### src/rtl/ppu_fb_writer.sv
`default_nettype none
// +----------------------------------------------------------------------------+
// | ppu_fb_writer: maps PPU pixels (palette optional via FB_PALETTE_EN), packs |
// | four per byte and drains them through a small FIFO to the framebuffer RAM. |
// | Revision: 1.0                                                              |
// +----------------------------------------------------------------------------+
module ppu_fb_writer #(
  parameter int FB_WIDTH   = 160,
  parameter int FB_HEIGHT  = 144,
  parameter int FIFO_DEPTH = 4,
  parameter int ADDR_W     = 13
) (
  input  logic              clk,
  input  logic              rst,
  input  logic [1:0]        px_in,
  input  logic              px_valid,
  input  logic              frame_sync,
  input  logic [7:0]        bgp,
  output logic              fb_we,
  output logic [ADDR_W-1:0] fb_addr,
  output logic [7:0]        fb_wdata,
  input  logic              fb_ready,
  output logic              frame_done,
  output logic              overflow,
  input  logic              ovf_clr
);

  localparam int XW = $clog2(FB_WIDTH);
  localparam int YW = $clog2(FB_HEIGHT);
  localparam int PW = $clog2(FIFO_DEPTH);
  localparam int BYTES_PER_LINE = FB_WIDTH / 4;
  localparam logic [ADDR_W-1:0] LAST_ADDR = ADDR_W'(FB_WIDTH * FB_HEIGHT / 4 - 1);

  typedef enum logic [0:0] {
    WAIT_SYNC = 1'b0,
    ACTIVE    = 1'b1
  } state_t;

  state_t            state;
  logic [XW-1:0]     x;
  logic [YW-1:0]     y;
  logic [1:0]        pack_cnt;
  logic [5:0]        pack;

  logic [7:0]        fifo_data [FIFO_DEPTH];
  logic [ADDR_W-1:0] fifo_addr [FIFO_DEPTH];
  logic [PW-1:0]     wr_ptr;
  logic [PW-1:0]     rd_ptr;
  logic [PW:0]       count;

  logic [1:0]        shade;

`ifdef FB_PALETTE_EN
  assign shade = bgp[{px_in, 1'b0} +: 2];
`else
  logic unused_bgp;
  assign unused_bgp = ^bgp;
  assign shade      = px_in;
`endif

  logic              restart;
  logic              px_take;
  logic [XW-1:0]     x_base;
  logic [YW-1:0]     y_base;
  logic [1:0]        cnt_base;
  logic              push;
  logic              pop;
  logic              full;
  logic              push_ok;
  logic              drop;
  logic [ADDR_W-1:0] push_addr;

  // A mid-frame sync rewinds position in the same cycle so a coincident pixel lands at (0,0).
  assign restart   = frame_sync && (state == ACTIVE);
  assign px_take   = px_valid && (state == ACTIVE);
  assign x_base    = restart ? '0 : x;
  assign y_base    = restart ? '0 : y;
  assign cnt_base  = restart ? '0 : pack_cnt;
  assign push      = px_take && (cnt_base == 2'd3);
  assign push_addr = ADDR_W'(y_base) * ADDR_W'(BYTES_PER_LINE) + ADDR_W'(x_base >> 2);

  assign fb_we    = (count != '0);
  assign fb_addr  = fifo_addr[rd_ptr];
  assign fb_wdata = fifo_data[rd_ptr];
  assign pop      = fb_we && fb_ready;
  assign full     = (count == (PW+1)'(FIFO_DEPTH));
  assign push_ok  = push && (!full || pop);
  assign drop     = push && full && !pop;

  always_ff @(posedge clk) begin
    if (rst) begin
      state    <= WAIT_SYNC;
      x        <= '0;
      y        <= '0;
      pack_cnt <= '0;
      pack     <= '0;
    end else begin
      case (state)
        WAIT_SYNC: begin
          if (frame_sync) begin
            state    <= ACTIVE;
            x        <= '0;
            y        <= '0;
            pack_cnt <= '0;
          end
        end
        ACTIVE: begin
          if (px_take) begin
            pack_cnt <= cnt_base + 2'd1;
            case (cnt_base)
              2'd0:    pack[5:4] <= shade;
              2'd1:    pack[3:2] <= shade;
              2'd2:    pack[1:0] <= shade;
              default: ;
            endcase
            if (x_base == XW'(FB_WIDTH - 1)) begin
              x <= '0;
              y <= (y_base == YW'(FB_HEIGHT - 1)) ? '0 : y_base + YW'(1);
            end else begin
              x <= x_base + XW'(1);
              y <= y_base;
            end
          end else if (restart) begin
            x        <= '0;
            y        <= '0;
            pack_cnt <= '0;
          end
        end
        default: state <= WAIT_SYNC;
      endcase
    end
  end

  always_ff @(posedge clk) begin
    if (rst) begin
      wr_ptr     <= '0;
      rd_ptr     <= '0;
      count      <= '0;
      frame_done <= 1'b0;
      overflow   <= 1'b0;
      for (int i = 0; i < FIFO_DEPTH; i++) begin
        fifo_data[i] <= '0;
        fifo_addr[i] <= '0;
      end
    end else begin
      if (push_ok) begin
        fifo_data[wr_ptr] <= {pack, shade};
        fifo_addr[wr_ptr] <= push_addr;
        wr_ptr            <= wr_ptr + PW'(1);
      end
      if (pop) begin
        rd_ptr <= rd_ptr + PW'(1);
      end
      case ({push_ok, pop})
        2'b10:   count <= count + (PW+1)'(1);
        2'b01:   count <= count - (PW+1)'(1);
        default: ;
      endcase
      frame_done <= pop && (fb_addr == LAST_ADDR);
      // A drop in the same cycle as a clear must leave the flag set.
      if (drop) begin
        overflow <= 1'b1;
      end else if (ovf_clr) begin
        overflow <= 1'b0;
      end
    end
  end

endmodule
`default_nettype wire

### config.mk
export PLATFORM = ihp-sg13g2
export DESIGN_NAME = ppu_fb_writer
export DESIGN_NICKNAME = d
export VERILOG_FILES = /design/src/rtl/ppu_fb_writer.sv
export SDC_FILE = /design/constraint.sdc
export NUM_CORES = 1
export LEC_CHECK = 0
export ABC_AREA = 1
export BUFFER_PORTS_ARGS = -buffer_cell sg13g2_buf_2
export CORE_ASPECT_RATIO = 0.9
export CORE_MARGIN = 20
export CORE_UTILIZATION = 45
export CTS_BUF_LIST = sg13g2_buf_8
export DETAILED_ROUTE_END_ITERATION = 6
export GPL_ROUTABILITY_DRIVEN = 0
export GPL_TIMING_DRIVEN = 0
export PLACE_DENSITY = 0.67
export SKIP_CTS_REPAIR_TIMING = 1
export SLEW_MARGIN = 5
export SYNTH_ARGS = -nofsm -noshare
export SYNTH_HDL_FRONTEND = slang
export SYNTH_SLANG_ARGS = --single-unit
### constraint.sdc
create_clock -name clk -period 2.5 [get_ports clk]
set_clock_uncertainty 0.2 [all_clocks]
set_input_delay 0.5 -clock clk [delete_from_list [all_inputs] [get_ports clk]]
set_output_delay 0.5 -clock clk [all_outputs]
set_load 0.005 [all_outputs]
* Yosys cells after proc, flatten, opt, wreduce, memory -nomap -nowiden
Memories as Yosys holds them, arrays and structs flattened. A register that Yosys moved wholly into a read port is not among the register bits. Cells that the tools add are included.
Operators by class: add/sub/neg operators 8, multiply operators 1, eq/ne operators 10, mux-type cells 34, bitwise operators 1, reduce and logical (&&, ||, !) cells 20
Operators by type and width (count):
- 8-bit 2-to-1 mux | 9
- 8-bit one-hot mux with 2 select lines | 2
- 2-bit 2-to-1 mux | 9
- 8-bit by 1-bit adder with 8-bit output, second input constant | 2
- 8-bit == test, second input constant | 2
- 13-bit by 6-bit adder with 13-bit output | 1
- 13-bit == test, second input constant | 1
- 13-bit 2-to-1 mux | 1
- 13-bit OR reduction | 1
- 1-bit 2-to-1 mux | 11
- 8-bit by 3-bit multiplier with 10-bit output, second input constant | 1
- 3-bit AND reduction | 3
- 1-bit logical AND | 8
- 8-bit OR reduction | 1
- 2-bit by 1-bit adder with 2-bit output, second input constant | 3
- 2-bit == test, second input constant | 3
- 3-bit one-hot mux with 2 select lines | 1
- 2-bit by 1-bit == test with 1-bit output, second input constant | 2
- 2-bit one-hot mux with 2 select lines | 1
- 2-bit nonzero test | 2
- 3-bit by 1-bit adder with 3-bit output, second input constant | 1
- 3-bit == test, second input constant | 1
- 3-bit nonzero test | 1
- 3-bit by 1-bit subtractor with 3-bit output, second input constant | 1
- 5 further kinds | 6
Word-level totals: flip-flop bits (word level) 34, memory bits (writable) 84, input port bits 16, output and inout port bits 24, logic and storage cells 88, memories kept 2
Memory list:
- fifo_addr | words 4, width 13, read ports 1, clocked after memory_dff 1, wr ports 4, RTL line 46 | logic [ADDR_W-1:0] fifo_addr [FIFO_DEPTH];
- fifo_data | words 4, width 8, read ports 1, clocked after memory_dff 1, wr ports 4, RTL line 45 | logic [7:0] fifo_data [FIFO_DEPTH];

* Longest topological paths before layout
Gate-level depths: netlist of run 1.
depth after elaboration 10, gate-level depth with buffers 17, depth with buffers taken out 16

* Least setup slack after synthesis of run 1
OpenSTA, ideal clock, no wires.
path type input to register, from input port frame_sync, to memory fifo_addr[0][12], library setup time 117 ps, arrival 1695 ps, data required time 2183 ps, setup slack 487 ps, cell stages on the path 13, cell sequence nand2_2 -> buf_4 -> o21ai_1 -> o21ai_1 -> a21oi_2 -> nor3_2 -> nand2_2 -> nor2_2 -> nand3_1 -> buf_4 -> a21oi_2 -> nand3_1 -> nand2_1
RTL lines:
- start, declared | RTL line 17 | input logic frame_sync,
- end, declared | RTL line 46

==> results by group, run 1 <==
Status
  • Outcome: finished with violations
  • Failing checks: max-fanout violations

Place
  • Hpwl dp: about 18 mm
  • Placed Instances: just over 900
  • IO buf count: 30
  • Place WS: -0.353 ns

Layout
  • Share of post-route cells with drive strength above 1: between 10 and 15%
  • Commonest non-fill, non-tap cells in the layout: nand2_1, dfrbpq_1, tiehi
  • Most common cell after layout, fill and taps aside: nand2_1
  • Fillers: ~1300
  • NumNets Final: between 900 and 1000
  • Final cell count without fillers: just under 1000
  • ANT cells: 0
  • Layout area overhead: 23.7%

Synth
  • Cell taking the most area after synthesis: dfrbpq_1
  • Register bit total from synthesis: 120
  • Syn avg cell area: between 10 and 15 um^2
  • Register area share after synthesis: ~53%
  • Top cells by area, synth: dfrbpq_1, nand2_1, o21ai_1
  • Syn Std Cell Area: 0.0110 mm^2
  • Post-synth top area share: 53.3%
  • Cells after synthesis: around 740
  • Synth cell types: 26
  • Ys Warns: 1

Critical path
  • Arrival time of the worst setup path: between 1.5 and 2 ns
  • Crit path max fanout: 8
  • Startpoint Class: flop
  • Crit Path Category: reg2out
  • Crit end category: output pin
  • WP data required: about 1.8 ns

STA
  • Peak Freq: 427 MHz
  • Tcrit/Tclk final: roughly 94%
  • Final Max Tran Viols: 0
  • Max-fanout violation count: 1
  • Final setup violation count: 0
  • RSZ-0062 raised after global routing: false
  • Tmin final: 2.34 ns
  • Worst rel slew slack: between 80% and 90%
  • Final Worst Setup Slack: 0.160 ns
  • Worst slew pin tran: roughly 0.40 ns
  • Final Hold Viols: 0

Routing
  • Routed wl Metal3: around 11 mm
  • WL Metal4: 558 um
  • Drt pass-1 iters: 4
  • Final wirelength: ~24 mm
  • Vias: between 5000 and 6000
  • Vias per cell: 5.58
  • Metal2 WL: 11.6 mm
  • Routed Antenna Nets: 0
  • DR DRC count: 0
  • Drt wl/cell: 24.0 um
  • DR iter-0 viols: around 260

Job
  • Total of max-cap violations: 0

Global routing
  • Largest net degree at the start of global routing: 17
  • Initial antenna violation count: 0
  • Vias in the first global route: around 5500
  • Global-route usage over all layers: around 8.3%
  • First-pass GRT wire length: between 30 and 40 mm
  • Total grt overflow: 0

Die
  • # Taps: 0
  • Cell row count: 38
  • Core box area: around 0.024 mm^2
  • Chip Width: just over 200 um
  • Starting Density: 46.6%
  • Die H: 189 um
  • Ports: 40
  • Die area: ~0.039 mm^2

Min path
  • Worst hold path type: reg2reg

Power
  • PwrDens: around 390 mW/mm^2
  • Max VDD drop: between 15 and 20 mV
  • Lkg Pwr: roughly 0.69 uW

Clock network
  • CTS buffer count: 49
  • H-tree depth: 5
  • Maximum buffer depth of the clock tree: 3
  • Clock Root Buffer: buf_8
  • Worst-Skew Late Latency: approximately 0.30 ns
  • Clk slew on worst S/H paths: approximately 0.02 ns
  • CTS tree: built
  • Clock sinks: 120
cells in the mapped netlist, drive strengths merged:
library cell and number:
buf 40, and2 1, nor2b 6, tiehi 1, nor2 48, xnor2 9
a22oi 24, nand3b 2, o21ai 97, nor3 22, nand2 193, a21oi 90
nand3 17, nand4 7, dfrbpq 120, inv 54, nand2b 10
registers in the layout, summed over array words and instances, names as in the netlist, named ones only:
register and flops:
count 3, fifo_addr 52, fifo_data 32, frame_done 1
overflow 1, pack 6, pack_cnt 2, rd_ptr 2
state 1, wr_ptr 2, x 8, y 8
final cells by class:
type                       instances  area [um^2]  share of cell area [%]
buffer                            39          327                    2.39
tie                              120          871                    6.38
clock inverter                     8         43.5                   0.319
clock buffer                      49         1160                    8.47
inverter                          54          301                    2.21
timing repair buffer              66          550                    4.03
multi-input combinational        526         4520                    33.1
sequential                       120         5880                    43.1
path summary, 6_finish.rpt:
path,from,to,slack (ns),depth (start not counted)
setup reg to reg,state$_SDFF_PP0_,fifo_data[3][6]$_DFFE_PP_,0.25,12
setup / recovery,flop,fb_wdata[7],0.16,8
hold / removal,fifo_addr[0][5]$_SDFFCE_PN0P_,fifo_addr[0][5]$_SDFFCE_PN0P_,0.08,2
hold reg to reg,fifo_addr[0][5]$_SDFFCE_PN0P_,fifo_addr[0][5]$_SDFFCE_PN0P_,0.08,2
routing by layer:
| layer | part of all wire, % | track usage, % |
|---|---|---|
| Metal2 | 49 | 18.8 |
| Metal3 | 49 | 14.7 |
| Metal4 | 2.4 | 0 |
| Metal5 | 0.11 | 0 |
where the power goes:
| part | switching (uW) | total [uW] | internal, uW |
|---|---|---|---|
| logic | 352 | 493 | 141 |
| registers | 17.6 | 2690 | 2670 |
| clock network | 674 | 2110 | 1440 |
critical path, stage by stage, from the launching register on:
cell and delay [ns]:
dfrbpq_1 0.17, buf_1 0.14, inv_1 0.22, buf_2 0.22
buf_1 0.13, buf_2 0.15, nand2_1 0.07, a22oi_1 0.13
buf_2 0.11
stage by stage:
stage	utilization [%]	total power [uW]	area (um^2)	hold slack [ns]	TNS, ns
4_1_cts	57.6	5290	13600	0.0883	-0.370
3_5_place_dp	52.5	3190	12400	0.0812	-11.37
2_1_floorplan	-	2970	11900	0.0680	0
6_report	57.7	5290	13600	0.0842	0
3_3_place_gp	51.4	3140	12200	0.0774	0
5_1_grt	57.7	5450	13600	0.0997	0
cells by family (layout without fill, tap and decap cells):
family,count (synthesis),in the layout,share of synthesized area [%]
AOI/OAI and AO/OA,211,211,17.8
and+or+nand+nor,306,306,21.8
xor gates and xnor gates,9,9,1.18
DFF,120,120,53.3
other,1,120,0.0658
buffers and inverters,94,216,5.76
No activity file was read; power rests on OpenSTA's default activity.
==> run 2, diff against run 1 <==
--- a/config.mk
+++ b/config.mk
@@ -16,2 +16,3 @@
 export GPL_TIMING_DRIVEN = 0
+export HOLD_SLACK_MARGIN = 0.02
 export PLACE_DENSITY = 0.67
==> constraint.sdc (replaced) <==
create_clock -name clk -period 2.5 [get_ports clk]
set_clock_uncertainty 0.2 [all_clocks]
set_input_delay 0.25 -clock clk [delete_from_list [all_inputs] [get_ports clk]]
set_output_delay 0.25 -clock clk [all_outputs]
set_load 0.005 [all_outputs]
==> run 2 against run 1 <==
Against the previous run: sequential share of layout area fell by 0.24 points; maximum frequency rose by 0.86%; first-iteration DRC count grew 3.5%; the flow still finishes with violations (max-fanout violations); sequential power is essentially flat; via count decreased by 0.13%; largest power group unchanged; critical endpoint unchanged.
==> results by group, run 2 (synthesis gave the netlist of run 1 again) <==
Power
  • Int Power: roughly 4300 uW
  • Comb pwr share: a little under a tenth
  • PwrDens: roughly 390 mW/mm^2
  • Clock group share of total power: between 30 and 40%
  • Max VDD drop: 16.3 mV
  • Net Switching: between 1000 and 1500 uW
  • Sequential Power Share: 50.8%
  • Lkg Pwr: just under 0.7 uW
  • Switch share: about a fifth

Die
  • Die H: about 190 um
  • Core box area: ~0.024 mm^2
  • Cell row count: 38
  • Chip Width: 205 um
  • Die area: ~0.039 mm^2
  • Starting Density: between 40% and 50%
  • Ports: 40
  • # Taps: 0

Critical path
  • Crit path max fanout: 8
  • WP data required: 2.05 ns
  • Crit end category: output pin
  • Crit Path Category: reg2out
  • Arrival time of the worst setup path: roughly 1.9 ns
  • Startpoint Class: flop

Layout
  • NumNets Final: ~1000
  • Share of post-route cells with drive strength above 1: between 10% and 20%
  • ANT cells: 0
  • Layout area overhead: 24.4%
  • Fillers: about 1300
  • Final Core Density: 58.0%
  • Post-route cell area: ~0.014 mm^2
  • Top reg by flops: fifo_addr
  • Max reg flops: 52
  • Final cell count without fillers: between 900 and 1000
  • Most common cell after layout, fill and taps aside: nand2_1
  • Multi-input logic area: about 0.0045 mm^2
  • Commonest non-fill, non-tap cells in the layout: nand2_1, dfrbpq_1, tiehi
  • Register area: just under 0.006 mm^2
  • Top flop regs: fifo_addr x52, fifo_data x32

Routing
  • Vias: roughly 5500
  • DR DRC count: 0
  • Routed Antenna Nets: 0
  • Drt pass-1 iters: 5
  • DR iter-0 viols: about 270
  • Vias per cell: about 5.5
  • Final wirelength: 23.6 mm
  • Drt wl/cell: approximately 24 um

Place
  • Placed Instances: 926
  • Hpwl dp: 17.8 mm
  • IO buf count: 30
  • Placed cell areas: 0.0124 mm^2

Clock network
  • CTS buffer count: 49
  • Clk slew on worst S/H paths: approximately 0.02 ns
  • Clock Root Buffer: buf_8
  • CTS tree: built
  • Clock sinks: 120
  • H-tree depth: 5
  • Worst-Skew Late Latency: roughly 0.3 ns
  • Maximum buffer depth of the clock tree: 3

STA
  • Worst slew pin tran: 0.408 ns
  • Worst rel slew slack: between 80% and 90%
  • Worst hold slack: 0.0330 ns
  • Final setup violation count: 0
  • Setup TNS: 0 ns
  • RSZ-0062 raised after global routing: false
  • Tmin final: around 2.3 ns
  • Final Max Tran Viols: 0
  • Max-fanout violation count: 1
  • Tcrit/Tclk final: between 90% and 100%
  • Final Hold Viols: 0
  • Peak Freq: roughly 430 MHz

Global routing
  • Metal2 usage: roughly a fifth
  • First-pass GRT wire length: 36.3 mm
  • GR peak layer: Metal2
  • Largest net degree at the start of global routing: 17
  • Vias in the first global route: between 5000 and 6000
  • Global-route usage over all layers: just over 8%
  • Total grt overflow: 0
  • Initial antenna violation count: 0
  • Grt Metal3 use: between 10% and 20%
  • Metal4 Resource Use GR: 0%

Min path
  • Worst hold path type: in2reg

Status
  • Failing checks: max-fanout violations
  • Outcome: finished with violations

Job
  • Total of max-cap violations: 0
run 2: cell count changes in the layout (fill, tap and decap cells not counted):
cell           before  now
nor2_2              4    3
nor2_1             44   45
buf_1              51   57
buf_2              51   46
dlygate4sd3_1       0    5
run 2: final cells by class:
class / instances / area share [%]
Clock buffer: 49 / 8.42
Timing Repair Buffer: 71 / 4.54
Clock inverter: 8 / 0.317
Sequential cell: 120 / 42.8
Multi-Input combinational cell: 526 / 32.9
Buffer: 40 / 2.43
Tie cell: 120 / 6.35
Inverter: 54 / 2.20
run 2: critical path, stage by stage, from the launching register on:
cell	delay (ns)
dfrbpq_1	0.17
buf_1	0.14
inv_1	0.14
buf_1	0.18
buf_1	0.25
buf_1	0.15
buf_1	0.20
nand2_1	0.09
a22oi_1	0.13
buf_2	0.11
run 2: power groups by stage:
stage          sequential [uW]  combinational (uW)  clock (uW)
3_3_place_gp              2710                 437           0
4_1_cts                   2690                 482        2120
2_1_floorplan             2700                 264           0
5_1_grt                   2690                 546        2220
3_5_place_dp              2710                 481           0
6_report                  2690                 493        2110
run 2: worst paths after layout:
kind | start | cells after the start | slack, ns | end
setup reg to reg | state$_SDFF_PP0_ | 12 | 0.19 | fifo_data[3][6]$_DFFE_PP_
hold / removal | frame_sync | 4 | 0.03 | x[2]$_SDFFE_PP0P_
hold reg to reg | fifo_addr[0][5]$_SDFFCE_PN0P_ | 2 | 0.09 | fifo_addr[0][5]$_SDFFCE_PN0P_
setup / recovery | flop | 9 | 0.18 | fb_wdata[7]
run 2: metrics by stage:
step                      total power, uW  worst slack (ns)
after global routing                 5450            0.0324
after detailed placement             3190            -0.103
after CTS                            5290           -0.0412
final                                5290             0.180
after floorplan                      2970             0.737
after global placement               3140             0.390
run 2: per-layer routing:
layer	wire length, um	up-vias
Metal5	4	-
Metal4	614	2
Metal3	11500	114
Metal2	11500	2413
Metal1	-	2939
==> run 3, diff against run 2 <==
Settings changed: RECOVER_POWER set to 100.
==> run 3 against run 2 <==
Against the previous run: the run still ends with max-fanout violations unresolved; global-route usage unchanged; hold slack worse by 0.0085 ns; via count about the same; largest cell class unchanged.
==> results by group, run 3 (synthesis gave the netlist of run 1 again) <==
Layout
  • Most common cell after layout, fill and taps aside: nand2_1
  • Commonest non-fill, non-tap cells in the layout: nand2_1, dfrbpq_1, tiehi
  • Final Core Density: between 50% and 60%
  • Layout area overhead: 23.6%
  • Top reg by flops: fifo_addr
  • Share of post-route cells with drive strength above 1: under 10%
  • Top flop regs: fifo_addr x52, fifo_data x32
  • Fillers: approximately 1300
  • ANT cells: 0
  • NumNets Final: between 900 and 1000
  • Max reg flops: 52
  • Final cell count without fillers: ~1000

Die
  • Cell row count: 38
  • Ports: 40
  • Starting Density: 46.6%
  • Die H: between 150 and 200 um
  • # Taps: 0
  • Core box area: approximately 0.024 mm^2
  • Chip Width: slightly above 200 um
  • Die area: 0.0386 mm^2

Critical path
  • R2R Path End: fifo_data[3][6]$_DFFE_PP_
  • Arrival time of the worst setup path: roughly 1.9 ns
  • Reg2reg path depth: 12
  • End point of the critical path: fb_wdata[7]
  • Flop2flop setup slack: approximately 0.20 ns
  • WP data required: a little over 2 ns
  • Crit end category: output pin
  • CP peak stage delay: about 0.25 ns
  • Startpoint Class: flop
  • Reg2reg start: state$_SDFF_PP0_
  • CP Cell Sequence: buf_1, inv_1, buf_1, buf_1, buf_1, buf_1, nand2_1, a22oi_1, buf_1
  • Most frequent CP cell: buf_1
  • Critical-path top delay cell: buf_1
  • Crit path max fanout: 8
  • Crit Path Category: reg2out

Routing
  • DR iter-0 viols: about 310
  • Drt wl/cell: between 20 and 25 um
  • Routed Antenna Nets: 0
  • Vias per cell: about 5.5
  • Drt pass-1 iters: 4
  • DR DRC count: 0
  • Vias: approximately 5500
  • Final wirelength: between 20 and 25 mm

Global routing
  • Metal4 Resource Use GR: 0%
  • First-pass GRT wire length: between 30 and 40 mm
  • Largest net degree at the start of global routing: 17
  • Total grt overflow: 0
  • GR peak layer: Metal2
  • Metal2 usage: around a fifth
  • Grt Metal3 use: 14.7%
  • Initial antenna violation count: 0
  • Global-route usage over all layers: about 8.3%
  • Vias in the first global route: approximately 5500

STA
  • Final Hold Viols: 0
  • Tcrit/Tclk final: 92.5%
  • Max-fanout violation count: 1
  • Peak Freq: 432 MHz
  • Worst rel slew slack: a little over four fifths
  • RSZ-0062 raised after global routing: false
  • Final setup violation count: 0
  • Final Max Tran Viols: 0
  • Worst slew pin tran: around 0.40 ns
  • Tmin final: 2.31 ns
  • Worst hold slack: ~0.025 ns

Clock network
  • CTS buffer count: 49
  • Clk slew on worst S/H paths: around 0.02 ns
  • Worst-Skew Late Latency: 0.30 ns
  • H-tree depth: 5
  • Clock Root Buffer: buf_8
  • Maximum buffer depth of the clock tree: 3
  • CTS tree: built
  • Clock sinks: 120

Place
  • Hpwl dp: approximately 18 mm
  • IO buf count: 30
  • Placed Instances: about 930

Min path
  • Hold path cells: 4
  • Worst hold path type: in2reg

Status
  • Failing checks: max-fanout violations
  • Outcome: finished with violations

Power
  • PwrDens: 388 mW/mm^2
  • Lkg Pwr: 0.687 uW
  • Max VDD drop: approximately 4.9 mV

Job
  • Total of max-cap violations: 0
## run 3: cell count changes in the layout (fill, tap and decap cells not counted), moves of 2 or more
cell,before,now
nor2_1,45,47
inv_2,4,2
buf_1,57,89
buf_2,46,14
inv_1,58,60
nor2_2,3,1
nand2_2,6,2
nand2_1,187,191
## run 3: critical path, delay by kind of cell (launching register included)
kind / cells / cell delay, ns
compound gates: 1 / 0.13
flops: 1 / 0.17
buf+inv: 7 / 1.18
simple gates: 1 / 0.09
## run 3: how the worst min path moves through the flow
stage                                       start                       endpoint  slack, ns
floorplan           fifo_addr[0][0]$_SDFFCE_PN0P_  fifo_addr[0][0]$_SDFFCE_PN0P_       0.07
global placement    fifo_data[0][2]$_SDFFCE_PN0P_  fifo_data[0][2]$_SDFFCE_PN0P_       0.08
detailed placement  fifo_addr[0][5]$_SDFFCE_PN0P_  fifo_addr[0][5]$_SDFFCE_PN0P_       0.08
CTS                                       ovf_clr          overflow$_SDFFE_PP0P_      -0.04
global route                             px_in[0]           pack[2]$_SDFFE_PP0P_       0.02
finish                                 frame_sync              x[2]$_SDFFE_PP0P_       0.02
## run 3: report_power, final
group / internal (uW) / switching (uW)
clock: 1440 / 674
combinational: 128 / 351
sequential: 2670 / 17.6
## run 3: metal layers
metal,wire (um),part of all wire (%)
Metal5,0,0
Metal4,734,3.1
Metal3,11500,49
Metal2,11400,48
## run 3: through the flow
stage               setup TNS (ns)  total power [uW]  worst slack [ns]  instance area (um^2)
CTS                         -0.210              5290           -0.0412                 13600
detailed placement           -1.23              3190            -0.103                 12400
finish                           0              5280             0.187                 13600
global route                     0              5440            0.0390                 13600
global placement                 0              3140             0.390                 12200
floorplan                        0              2970             0.737                 11900
## run 3: final cells by class
cell class	instances	area, um^2	area share [%]
buffer	40	318	2.33
clock buffer	49	1160	8.48
sequential	120	5880	43.1
timing repair buffer	71	581	4.26
multi-input combinational	526	4480	32.9
inverter	54	298	2.18
clock inverter	8	43.5	0.320
tie	120	871	6.39
